File: src/rtl/mcycle_unit.sv
// Iterative multiply/divide unit: radix-2 shift-and-add multiply and restoring
// divide, one bit per cycle, with sign handling around an unsigned core.
module mcycle_unit #(
  parameter int unsigned WIDTH = 32
) (
  input  logic             CLK,
  input  logic             RESET,
  input  logic             Start,
  input  logic [1:0]       MCycleOp,
  input  logic [WIDTH-1:0] Operand1,
  input  logic [WIDTH-1:0] Operand2,
  output logic [WIDTH-1:0] Result1,
  output logic [WIDTH-1:0] Result2,
  output logic             Busy
);

  localparam int unsigned CW = (WIDTH > 1) ? $clog2(WIDTH) : 1;

  typedef enum logic {
    IDLE,
    COMPUTING
  } state_t;

  state_t             state_q, state_d;
  logic [CW-1:0]      count_q, count_d;
  logic               is_div_q, is_div_d;
  logic               neg_res_q, neg_res_d;
  logic               neg_rem_q, neg_rem_d;
  logic               div0_q, div0_d;
  logic [2*WIDTH-1:0] acc_q, acc_d;
  logic [WIDTH-1:0]   mcand_q, mcand_d;
  logic [WIDTH:0]     rem_q, rem_d;
  logic [WIDTH-1:0]   result1_q, result1_d;
  logic [WIDTH-1:0]   result2_q, result2_d;

  logic               is_signed, sign1, sign2;
  logic [WIDTH-1:0]   mag1, mag2;
  logic [WIDTH:0]     mul_sum;
  logic [WIDTH+1:0]   div_trial;
  logic [2*WIDTH-1:0] acc_step;
  logic [WIDTH:0]     rem_step;
  logic [2*WIDTH-1:0] prod_fix;
  logic [WIDTH-1:0]   quo_fix, rem_fix;

  // One iteration of the core. In divide mode acc low half shifts the
  // dividend out at the top and the quotient in at the bottom.
  always_comb begin
    is_signed = ~MCycleOp[0];
    sign1     = is_signed & Operand1[WIDTH-1];
    sign2     = is_signed & Operand2[WIDTH-1];
    mag1      = sign1 ? -Operand1 : Operand1;
    mag2      = sign2 ? -Operand2 : Operand2;

    mul_sum   = {1'b0, acc_q[2*WIDTH-1:WIDTH]} + {1'b0, (acc_q[0] ? mcand_q : '0)};
    div_trial = {rem_q, acc_q[WIDTH-1]} - {2'b00, mcand_q};

    if (is_div_q) begin
      acc_step = {acc_q[2*WIDTH-1:WIDTH], acc_q[WIDTH-2:0], ~div_trial[WIDTH+1]};
      rem_step = div_trial[WIDTH+1] ? {rem_q[WIDTH-1:0], acc_q[WIDTH-1]} : div_trial[WIDTH:0];
    end else begin
      acc_step = {mul_sum, acc_q[WIDTH-1:1]};
      rem_step = rem_q;
    end

    prod_fix = neg_res_q ? -acc_step : acc_step;
    if (div0_q) begin
      quo_fix = '1;
    end else begin
      quo_fix = neg_res_q ? -acc_step[WIDTH-1:0] : acc_step[WIDTH-1:0];
    end
    rem_fix = neg_rem_q ? -rem_step[WIDTH-1:0] : rem_step[WIDTH-1:0];
  end

  always_comb begin
    state_d   = state_q;
    count_d   = count_q;
    is_div_d  = is_div_q;
    neg_res_d = neg_res_q;
    neg_rem_d = neg_rem_q;
    div0_d    = div0_q;
    acc_d     = acc_q;
    mcand_d   = mcand_q;
    rem_d     = rem_q;
    result1_d = result1_q;
    result2_d = result2_q;
    Busy      = 1'b0;

    case (state_q)
      IDLE: begin
        if (Start) begin
          Busy      = 1'b1;
          is_div_d  = MCycleOp[1];
          neg_res_d = sign1 ^ sign2;
          neg_rem_d = sign1;
          div0_d    = (Operand2 == '0);
          acc_d     = {{WIDTH{1'b0}}, (MCycleOp[1] ? mag1 : mag2)};
          mcand_d   = MCycleOp[1] ? mag2 : mag1;
          rem_d     = '0;
          count_d   = '0;
          state_d   = COMPUTING;
        end
      end
      COMPUTING: begin
        Busy    = 1'b1;
        acc_d   = acc_step;
        rem_d   = rem_step;
        count_d = count_q + 1'b1;
        if (count_q == CW'(WIDTH - 1)) begin
          result1_d = is_div_q ? quo_fix : prod_fix[WIDTH-1:0];
          result2_d = is_div_q ? rem_fix : prod_fix[2*WIDTH-1:WIDTH];
          state_d   = IDLE;
        end
      end
      default: state_d = IDLE;
    endcase
  end

  always_ff @(posedge CLK) begin
    if (RESET) begin
      state_q   <= IDLE;
      count_q   <= '0;
      is_div_q  <= 1'b0;
      neg_res_q <= 1'b0;
      neg_rem_q <= 1'b0;
      div0_q    <= 1'b0;
      acc_q     <= '0;
      mcand_q   <= '0;
      rem_q     <= '0;
      result1_q <= '0;
      result2_q <= '0;
    end else begin
      state_q   <= state_d;
      count_q   <= count_d;
      is_div_q  <= is_div_d;
      neg_res_q <= neg_res_d;
      neg_rem_q <= neg_rem_d;
      div0_q    <= div0_d;
      acc_q     <= acc_d;
      mcand_q   <= mcand_d;
      rem_q     <= rem_d;
      result1_q <= result1_d;
      result2_q <= result2_d;
    end
  end

  assign Result1 = result1_q;
  assign Result2 = result2_q;

endmodule
File: config.mk
export PLATFORM = asap7
export DESIGN_NAME = mcycle_unit
export DESIGN_NICKNAME = d
export VERILOG_FILES = /design/src/rtl/mcycle_unit.sv
export SDC_FILE = /design/constraint.sdc
export NUM_CORES = 1
export LEC_CHECK = 0
export ABC_AREA = 1
export CAP_MARGIN = 10
export CORE_MARGIN = 0.5
export CORE_UTILIZATION = 40
export CORNER = WC
export CTS_BUF_LIST = BUFx8_ASAP7_75t_R
export CTS_CLUSTER_DIAMETER = 25
export DETAILED_ROUTE_END_ITERATION = 8
export DONT_BUFFER_PORTS = 1
export SETUP_SLACK_MARGIN = 2.0
export SLEW_MARGIN = 0
export SYNTH_ARGS = -nofsm -noshare
export SYNTH_HDL_FRONTEND = slang
export SYNTH_SLANG_ARGS = --single-unit
export TNS_END_PERCENT = 20
File: constraint.sdc
# times in ps, capacitances in fF
create_clock -name CLK -period 781 [get_ports CLK]
set_clock_uncertainty 5 [all_clocks]
set_input_delay 78.1 -clock CLK [delete_from_list [all_inputs] [get_ports CLK]]
set_output_delay 78.1 -clock CLK [all_outputs]
set_load 10 [all_outputs]
==> impl_metrics.yaml, run 1 <==
status:
  status: "finished with violations"
  violations: "setup timing"
synth:
  netlist_area_sq_um: 342
  synth_warnings: 1
  synth_seq_cells: 203
  synth.net_count: 3276
  synthCells: 3205
  ys.flop_type: "DFFHQNx1"
  ys_async_sr_fraction_pct: 0
  avgSynthCellArea_sq_um: 0.107
  synthDistinctLibCells: 46
  ys_seq_area_share_pct: 17.3
power:
  combPwrFrac_pct: 46.5
  p_seq_share_pct: 28.4
  clockPowerShare_pct: 25.1
  ir_drop_v: 0.00132
  p_int_uw: 576
  swShare_pct: 36.8
  p_leak_uw: 5.98
  p_per_area_nw_per_um2: 2270
  switchingPower_uw: 340
place:
  place_congestion: 0.626
  pre_cts_slack_ps: -73.0
  portBuffers: 0
  dp.cells: 4002
  dpl_cell_area_sq_um: 390
  dp_hpwl_mm: 8.80
critical_path:
  cp-startpoint: "mcand_q[25]$_SDFFE_PP0P_"
  cp-end-kind: "register"
  reg2reg_slack_ps: -65
  crit_path_end: "Result2[28]$_SDFFE_PP0P_"
  path_class: "reg2reg"
  cp_slowest_stage_delay_ps: 104
  crit_cells: 24
  cpLargestDelayFamily: "simple AND/OR/NAND/NOR gates"
  crit_chain: "BUFx3 > NOR2x2 > NOR2x2 > NAND2x2 > NOR2x2 > NAND2x2 > BUFx3 > OAI21x1 > AOI21x1 > AOI21x1 > BUFx6f > OAI21x1 > AND2x2 > AOI21x1 > NAND2x2 > NOR2x2 > NAND2x2 > NOR2x2 > BUFx3 > NAND2x1 > OAI21x1 > NAND2x1 > NAND2x1 > AOI21x1"
  r2r-end: "Result2[28]$_SDFFE_PP0P_"
  crit_path_frequent_cell: "NOR2x2"
  crit_buf_inv: 4
  cp.arrival_ps: 941
  critPathLaunchType: "register"
  ff2ff_path_depth: 24
  r2r_start: "mcand_q[25]$_SDFFE_PP0P_"
  slowest_stage: "DFFHQNx1"
  worstPathMaxFanout: 8
  cp_data_required_time_ps: 877
grt:
  gr-usage-all-layers_pct: 13.7
  grt_pass1_wl_mm: 15.4
  grt_pass1_vias: 25757
  overflow: 0
  grt_max_degree: 71
clock_tree:
  root_buffer: "BUFx8"
  clk_path_buf_depth: 3
  numCtsBuffers: 29
  path_clk_slew_ps: 21
  tritoncts: "built"
  cts_sinks: 203
  insertion_delay_ps: 127
  htreeDepth: 1
detailed_routing:
  first_iter_violations: 485
  firstDrtPassIters: 6
  drc: 0
  wl_per_cell_um: 2.58
  via_per_inst: 7.15
  vias: 29531
  routed_wl_mm: 10.6
  drtAntennaViolNets: 0
job:
  maxCapViolCount: 0
final_layout:
  syn2layout_area_growth_pct: 18.9
  seq_area_sq_um: 59.3
  final_cells: 4128
  fillers: 4717
  layout-drive-gt1-share_pct: 37.8
  design_area_sq_um: 406
  nets: 3906
  multi_input_area_sq_um: 248
  antennaDiodeCount: 0
die:
  core_sq_um: 850
  dieArea_sq_um: 913
  initial_core_util_pct: 40.2
  die_y_um: 30.2
  num_rows: 108
  die_w_um: 30.2
  num_io_pins: 134
timing:
  fmax_mhz: 1180
  worst_pin_slew_ps: 256
  finalCritPeriodShare_pct: 108
  fin_ws_ps: -64.6
  grt_setup_unrepaired: "true"
  fin_hold_ws_ps: 7.48
  setup_viol: 44
  finalMaxSlewViolations: 0
  hold_viol_final: 0
  slew_headroom_pct: 20.0
  setup_tns_ps: -1824
  layout_min_cycle_time_ps: 846
hold_path:
  hp-class: "in2reg"
## area by class of cell
| class | instances | area share, % |
|---|---|---|
| clock buffers | 38 | 1.64 |
| clock inverters | 15 | 0.208 |
| inverters | 508 | 5.66 |
| multi-input cells | 2331 | 61.0 |
| flip-flops and latches | 203 | 14.6 |
| well taps | 271 | 1.95 |
| repair buffers | 762 | 14.9 |
## sequential cells by signal, indices dropped and copies added (netlist names)
signal,count
Result1,32
acc_q,64
neg_rem_q,1
rem_q,33
is_div_q,1
Result2,32
state_q,1
count_q,5
mcand_q,32
div0_q,1
neg_res_q,1
## layer usage
layer / share of wire [%] / GRT usage, % / routed length, um
M3: 51 / 29.6 / 5400
M6: 0.028 / 0 / 3
M2: 38 / 32.1 / 4020
M7: 0 / 0 / 0
M4: 9.4 / 2.56 / 1010
M5: 2.0 / 1.76 / 214
## Yosys cell counts (5+ instances only)
cell type | number | share of area (%)
NAND3x1 | 40 | 1.9
NAND2x1 | 337 | 8.6
AOI21x1 | 230 | 7.9
AO221x1 | 7 | 0.30
AND4x1 | 9 | 0.27
NOR3x1 | 12 | 0.56
BUFx3 | 12 | 0.31
AOI221x1 | 12 | 0.72
NAND2x2 | 15 | 0.64
BUFx2 | 133 | 2.8
AND3x1 | 85 | 2.2
OR3x1 | 38 | 0.97
OA21x2 | 135 | 4.0
OR4x1 | 7 | 0.21
BUFx6f | 7 | 0.30
BUFx4f | 5 | 0.17
AOI22x1 | 12 | 0.51
NOR2x1 | 379 | 9.7
AO22x1 | 67 | 2.6
OAI21x1 | 241 | 8.2
XOR2x2 | 123 | 5.8
OA211x2 | 12 | 0.41
OR2x2 | 11 | 0.28
AO32x1 | 7 | 0.24
OAI22x1 | 27 | 1.2
INVx1 | 489 | 6.3
NOR2x2 | 11 | 0.47
AO21x1 | 225 | 5.8
AND2x2 | 225 | 5.8
XNOR2x2 | 48 | 2.3
INVx2 | 15 | 0.26
DFFHQNx1 | 203 | 17
## power groups by stage
stage	combinational (uW)	clock, uW	sequential [uW]
after floorplan	303	0	268
after global placement	405	0	270
after detailed placement	406	0	270
after CTS	418	232	262
after global routing	445	242	262
final	429	231	262
## logic make-up after synthesis
kind of cell,Yosys count,synth area share [%]
and+or+nand+nor,1175,31.8
xor gates and xnor gates,173,8.13
buffers and inverters,671,10.5
adders and majority gates,2,0.120
DFF,203,17.3
AOI/OAI and AO/OA,981,32.1
## per-stage QoR
| step | power [uW] | utilization [%] |
|---|---|---|
| 2_1_floorplan | 571 | - |
| 3_3_place_gp | 675 | 45.9 |
| 3_5_place_dp | 676 | 45.9 |
| 4_1_cts | 912 | 47.4 |
| 5_1_grt | 949 | 47.7 |
| 6_report | 922 | 47.7 |
## worst min path at each step
stage                                        from                  endpoint  slack, ps  depth (start not counted)
final                                 MCycleOp[0]    acc_q[22]$_SDFFE_PP0P_          7                          4
after global routing                 Operand2[15]  mcand_q[15]$_SDFFE_PP0P_       0.04                          3
after CTS                             MCycleOp[0]  mcand_q[22]$_SDFFE_PP0P_        0.3                          4
after floorplan           Result1[0]$_SDFFE_PP0P_   Result1[0]$_SDFFE_PP0P_         81                          1
after detailed placement                    RESET  Result1[29]$_SDFFE_PP0P_         75                          1
after global placement                      RESET  Result1[19]$_SDFFE_PP0P_         78                          1
## tightest hold or removal path, stage by stage
cell and delay [ps]:
OR3x1 21, NOR2x1 21, OAI21x1 22, AOI21x1 15
## repair_timing
action                                 in CTS  in global routing
gates cloned                                1                  0
setup endpoints to repair                  48                 56
endpoints found under the hold margin      67                  1
setup buffers                              23                 19
hold buffers                               29                  1
pin swaps                                  38                 52
## cells in the final DEF, fill, tap and decap left out, types with 8 or more instances in the layout
master      n
AND2x2    225
AND3x1     82
AND4x1      9
AO21x1    219
AO22x1     67
AOI21x1   230
AOI221x1   12
AOI22x1    12
BUFx2     617
BUFx3      93
BUFx6f     43
BUFx8      39
DFFHQNx1  200
INVx1     477
INVx2      34
INVx3       8
NAND2x1   333
NAND2x2    19
NAND3x1    39
NOR2x1    371
NOR2x2     19
NOR3x1     11
OA211x2    12
OA21x2    135
OAI21x1   241
OAI22x1    27
OR2x2      11
OR3x1      37
XNOR2x2    48
XOR2x2    123
No activity file was read; power rests on OpenSTA's default activity.
==> inputs of run 2 (changes only) <==
RECOVER_POWER = 100   (was unset)
==> run 2 against run 1 <==
Against the previous run: the run ends with slew limit, setup timing unresolved; utilization hardly changed; power barely moved; non-clock buffer count unchanged; worst setup slack gained 0.30 ps; first-iteration DRC count down 14%; clock power about the same; critical path type unchanged; largest cell class unchanged; largest power group unchanged.
==> impl_metrics.yaml, run 2 (synthesis results as in run 1) <==
detailed_routing:
  wl_m2_mm: 4.01
  drc: 0
  routed_wl_mm: 10.6
  via_per_inst: 7.15
  wl_per_cell_um: 2.58
  wl_m3_mm: 5.39
  drtAntennaViolNets: 0
  firstDrtPassIters: 4
  first_iter_violations: 418
  m4_length_mm: 1.00
  vias: 29512
hold_path:
  holdPathStages: 4
  hp-class: "in2reg"
final_layout:
  final_cells: 4128
  nets: 3906
  mostFrequentLayoutCell: "BUFx2"
  antennaDiodeCount: 0
  largest_reg_flops: 64
  layout_common_cells: "BUFx2, INVx1, NOR2x1"
  regMostFlops: "acc_q"
  top_regs: "acc_q: 64 flops, rem_q: 33 flops"
  syn2layout_area_growth_pct: 18.8
  layout-drive-gt1-share_pct: 37.8
critical_path:
  worstPathMaxFanout: 7
  ff2ff_path_depth: 22
  cp.arrival_ps: 937
  path_class: "reg2reg"
  cp_data_required_time_ps: 872
  cp-end-kind: "register"
  critPathLaunchType: "register"
place:
  dp_hpwl_mm: 8.80
  dp.cells: 4002
  pre_cts_slack_ps: -73.0
  portBuffers: 0
  place_congestion: 0.626
die:
  num_io_pins: 134
  num_rows: 108
  die_y_um: 30.2
  die_w_um: 30.2
  initial_core_util_pct: 40.2
  core_sq_um: 850
  dieArea_sq_um: 913
power:
  p_leak_uw: 5.98
  ir_drop_v: 0.00132
  p_per_area_nw_per_um2: 2270
timing:
  fmax_mhz: 1180
  hold_viol_final: 0
  fin_ws_ps: -64.3
  finalCritPeriodShare_pct: 108
  layout_min_cycle_time_ps: 845
  slew_headroom_pct: -44.7
  grt_setup_unrepaired: "true"
  finalMaxSlewViolations: 71
  setup_viol: 46
  setup_tns_ps: -1910
  worst_pin_slew_ps: 463
grt:
  gr-usage-all-layers_pct: 13.7
  grt_max_degree: 71
  grt_pass1_vias: 25757
  grt_pass1_wl_mm: 15.4
  overflow: 0
clock_tree:
  numCtsBuffers: 29
  path_clk_slew_ps: 21
  root_buffer: "BUFx8"
  insertion_delay_ps: 127
  clk_path_buf_depth: 3
  cts_sinks: 203
  htreeDepth: 1
  tritoncts: "built"
status:
  violations: "slew limit, setup timing"
  status: "finished with violations"
job:
  maxCapViolCount: 0
[run 2: worst paths after layout]
kind,slack [ps],end,startpoint
hold / removal,7,acc_q[22]$_SDFFE_PP0P_,MCycleOp[0]
setup reg to reg,-64,Result2[15]$_SDFFE_PP0P_,mcand_q[25]$_SDFFE_PP0P_
hold reg to reg,86,Result1[29]$_SDFFE_PP0P_,Result1[29]$_SDFFE_PP0P_
setup / recovery,-64,Result2[15]$_SDFFE_PP0P_,mcand_q[25]$_SDFFE_PP0P_
[run 2: area by class of cell]
type	count	area (sq um)
Clock buffer	38	6.65
Clock inverter	15	0.846
Fill cell	4722	445
Inverter	508	22.9
Multi-Input combinational cell	2331	248
Sequential cell	203	59.2
Tap cell	271	7.90
Timing Repair Buffer	762	60.4
[run 2: power by group]
part           internal (uW)  total (uW)  switching, uW
clock network            132         231           99.2
registers                254         262           7.64
logic                    190         429            233
[run 2: through the flow]
step | hold slack, ps | instance area, sq um | power (uW) | util, %
after floorplan | 80.8 | 342 | 571 | -
after global placement | 77.5 | 390 | 675 | 45.9
after detailed placement | 74.9 | 390 | 676 | 45.9
after CTS | 0.286 | 403 | 912 | 47.4
after global routing | 0.0354 | 406 | 949 | 47.7
final | 6.86 | 406 | 922 | 47.7
[run 2: what timing repair did]
| action | CTS | global route |
|---|---|---|
| setup endpoints to repair | 48 | 56 |
| hold buffers | 29 | 1 |
| pin swaps | 38 | 52 |
| hold endpoints to repair | 67 | 1 |
| gates cloned | 1 | 0 |
| setup buffers | 23 | 19 |
[run 2: layer usage]
layer,GRT usage (%),share of wire (%),up-vias
M1,-,-,11593
M2,32.1,38,16094
M3,29.6,51,1668
M4,2.56,9.4,155
M5,1.76,2.2,2
M6,0,0.028,0
M7,0,0,-
[run 2: critical path, cell delays in order, from the launching register on]
cell	delay [ps]
DFFHQNx1	104
BUFx3	47
NOR2x2	21
BUFx2	35
INVx1	18
OAI21x1	23
OAI21x1	26
AOI21x1	23
OAI21x1	20
AOI21x1	34
AOI21x1	48
NOR2x2	60
BUFx3	44
AOI21x1	23
AOI21x1	30
NAND2x1	43
NOR2x1	35
NAND2x1	24
OAI21x1	33
BUFx3	49
OAI21x1	13
AOI22x1	29
AOI21x1	23
==> inputs of run 3 (changes only) <==
clock period = 710 ps   (was 781 ps; I/O delays follow)
==> run 3 against run 2 <==
Against the previous run: the flow still finishes with violations (slew limit, setup timing); global-route usage up 0.11 points; clock power is 14% higher; die area is the same; cell count grew 3.1%; via count is 1.7% higher; non-clock buffer count increased by 126; register-to-register slack worse by 85 ps; utilization is 1.2 points higher; critical path depth grew 2; combinational power up 14%; sequential share of layout area is 0.36 points lower; hold slack got worse by 3.6 ps.
==> impl_metrics.yaml, run 3 (synthesis results as in run 1) <==
detailed_routing:
  firstDrtPassIters: 4
  drc: 0
  first_iter_violations: 365
  wl_m3_mm: 5.41
  via_per_inst: 7.05
  wl_per_cell_um: 2.53
  wl_m2_mm: 4.00
  m4_length_mm: 1.06
  routed_wl_mm: 10.8
  drtAntennaViolNets: 0
  vias: 30018
grt:
  grt_pass1_wl_mm: 15.5
  gr-usage-all-layers_pct: 13.8
  grt_pass1_vias: 26507
  grt_max_degree: 75
  overflow: 0
power:
  p_leak_uw: 6.20
  p_per_area_nw_per_um2: 2500
  ir_drop_v: 0.00146
hold_path:
  hp-class: "in2reg"
status:
  status: "finished with violations"
  violations: "slew limit, setup timing"
final_layout:
  regMostFlops: "acc_q"
  top_regs: "acc_q: 64 flops, rem_q: 33 flops"
  nets: 4033
  final_cells: 4257
  syn2layout_area_growth_pct: 21.9
  mostFrequentLayoutCell: "BUFx2"
  utilization_pct: 48.9
  layout_common_cells: "BUFx2, INVx1, NOR2x1"
  largest_reg_flops: 64
  layout-drive-gt1-share_pct: 40.1
  antennaDiodeCount: 0
die:
  dieArea_sq_um: 913
  initial_core_util_pct: 40.2
  die_w_um: 30.2
  num_rows: 108
  num_io_pins: 134
  die_y_um: 30.2
  core_sq_um: 850
timing:
  fmax_mhz: 1160
  slew_headroom_pct: -33.0
  grt_setup_unrepaired: "true"
  finalMaxSlewViolations: 71
  fin_ws_ps: -149
  fin_hold_ws_ps: 3.24
  worst_pin_slew_ps: 426
  hold_viol_final: 0
  layout_min_cycle_time_ps: 859
  finalCritPeriodShare_pct: 121
  setup_viol: 90
place:
  place_congestion: 0.627
  pre_cts_slack_ps: -143
  portBuffers: 0
  dp_hpwl_mm: 8.85
  dp.cells: 4095
clock_tree:
  path_clk_slew_ps: 25
  numCtsBuffers: 30
  root_buffer: "BUFx8"
  tritoncts: "built"
  clk_path_buf_depth: 3
  cts_sinks: 203
  htreeDepth: 1
  insertion_delay_ps: 133
critical_path:
  cp-end-kind: "register"
  critPathLaunchType: "register"
  cp.arrival_ps: 960
  path_class: "reg2reg"
  worstPathMaxFanout: 8
  cp_data_required_time_ps: 811
job:
  maxCapViolCount: 0
==> run 3: cell types whose count changed in the layout (fill, tap and decap cells not counted), moves of 3 or more <==
cell | before | now
BUFx2 | 620 | 721
BUFx3 | 92 | 118
BUFx5 | 6 | 3
INVx1 | 478 | 471
INVx2 | 34 | 40
INVx3 | 7 | 10
NAND2x1 | 333 | 329
NAND2x2 | 19 | 23
NOR2x1 | 371 | 368
NOR2x2 | 19 | 22
==> run 3: metrics by stage <==
step,area [sq um],TNS [ps],power [uW]
finish,416,-6062,1040
global route,416,-8607,1070
CTS,413,-5426,1030
detailed placement,397,-5993,757
global placement,397,-5763,756
floorplan,342,-3847,628
==> run 3: repair_timing <==
action | 4_1_cts | 5_1_grt
hold buffers | 38 | 10
setup endpoints to repair | 79 | 101
gates cloned | 1 | 0
pin swaps | 59 | 41
hold endpoints to repair | 73 | 11
setup buffers | 34 | 23
==> run 3: layer usage <==
metal | part of all wire, % | up-vias | global-route usage (%)
M7 | 0.019 | - | 0
M6 | 0 | 2 | 0
M5 | 2.7 | 4 | 2.31
M4 | 9.8 | 173 | 3.25
M3 | 50 | 1588 | 29.6
M2 | 37 | 16399 | 31.6
M1 | - | 11852 | -
==> run 3: area by class of cell <==
type / instances / area (sq um)
repair buffers: 888 / 70.1
multi-input cells: 2331 / 248
clock inverters: 19 / 1.44
fillers: 4776 / 434
clock buffers: 37 / 6.47
well taps: 271 / 7.90
inverters: 508 / 23.0
flip-flops and latches: 203 / 59.3
==> run 3: path summary, 6_finish.rpt <==
path                            startpoint                  endpoint  slack [ps]  cells past startpoint
setup reg to reg  mcand_q[29]$_SDFFE_PP0P_  Result2[20]$_SDFFE_PP0P_        -149                     24
setup / recovery  mcand_q[29]$_SDFFE_PP0P_  Result2[20]$_SDFFE_PP0P_        -149                     24
hold / removal                       RESET   Result1[4]$_SDFFE_PP0P_           3                      2
hold reg to reg   Result1[17]$_SDFFE_PP0P_  Result1[17]$_SDFFE_PP0P_          87                      1
==> run 3: report_power, final <==
group | internal (uW) | switching, uW
Clock | 144 | 119
Combinational | 221 | 260
Sequential | 279 | 8.22
Total | 645 | 387
==> run 3: worst max-delay path: stages, from the launching register on <==
cell and delay [ps]:
DFFHQNx1 102, INVx2 23, NOR2x1 24, NOR2x1 28, NAND2x1 32, NOR2x1 35
NAND2x2 33, BUFx3 33, OAI21x1 17, AOI21x1 39, BUFx3 40, AOI21x1 22
BUFx6f 44, OAI21x1 23, OAI21x1 24, AOI21x1 38, NAND2x1 37, NOR2x2 32
NAND2x2 23, NOR2x2 26, AOI21x1 28, BUFx3 41, AOI21x1 20, OAI21x1 37
AOI21x1 20
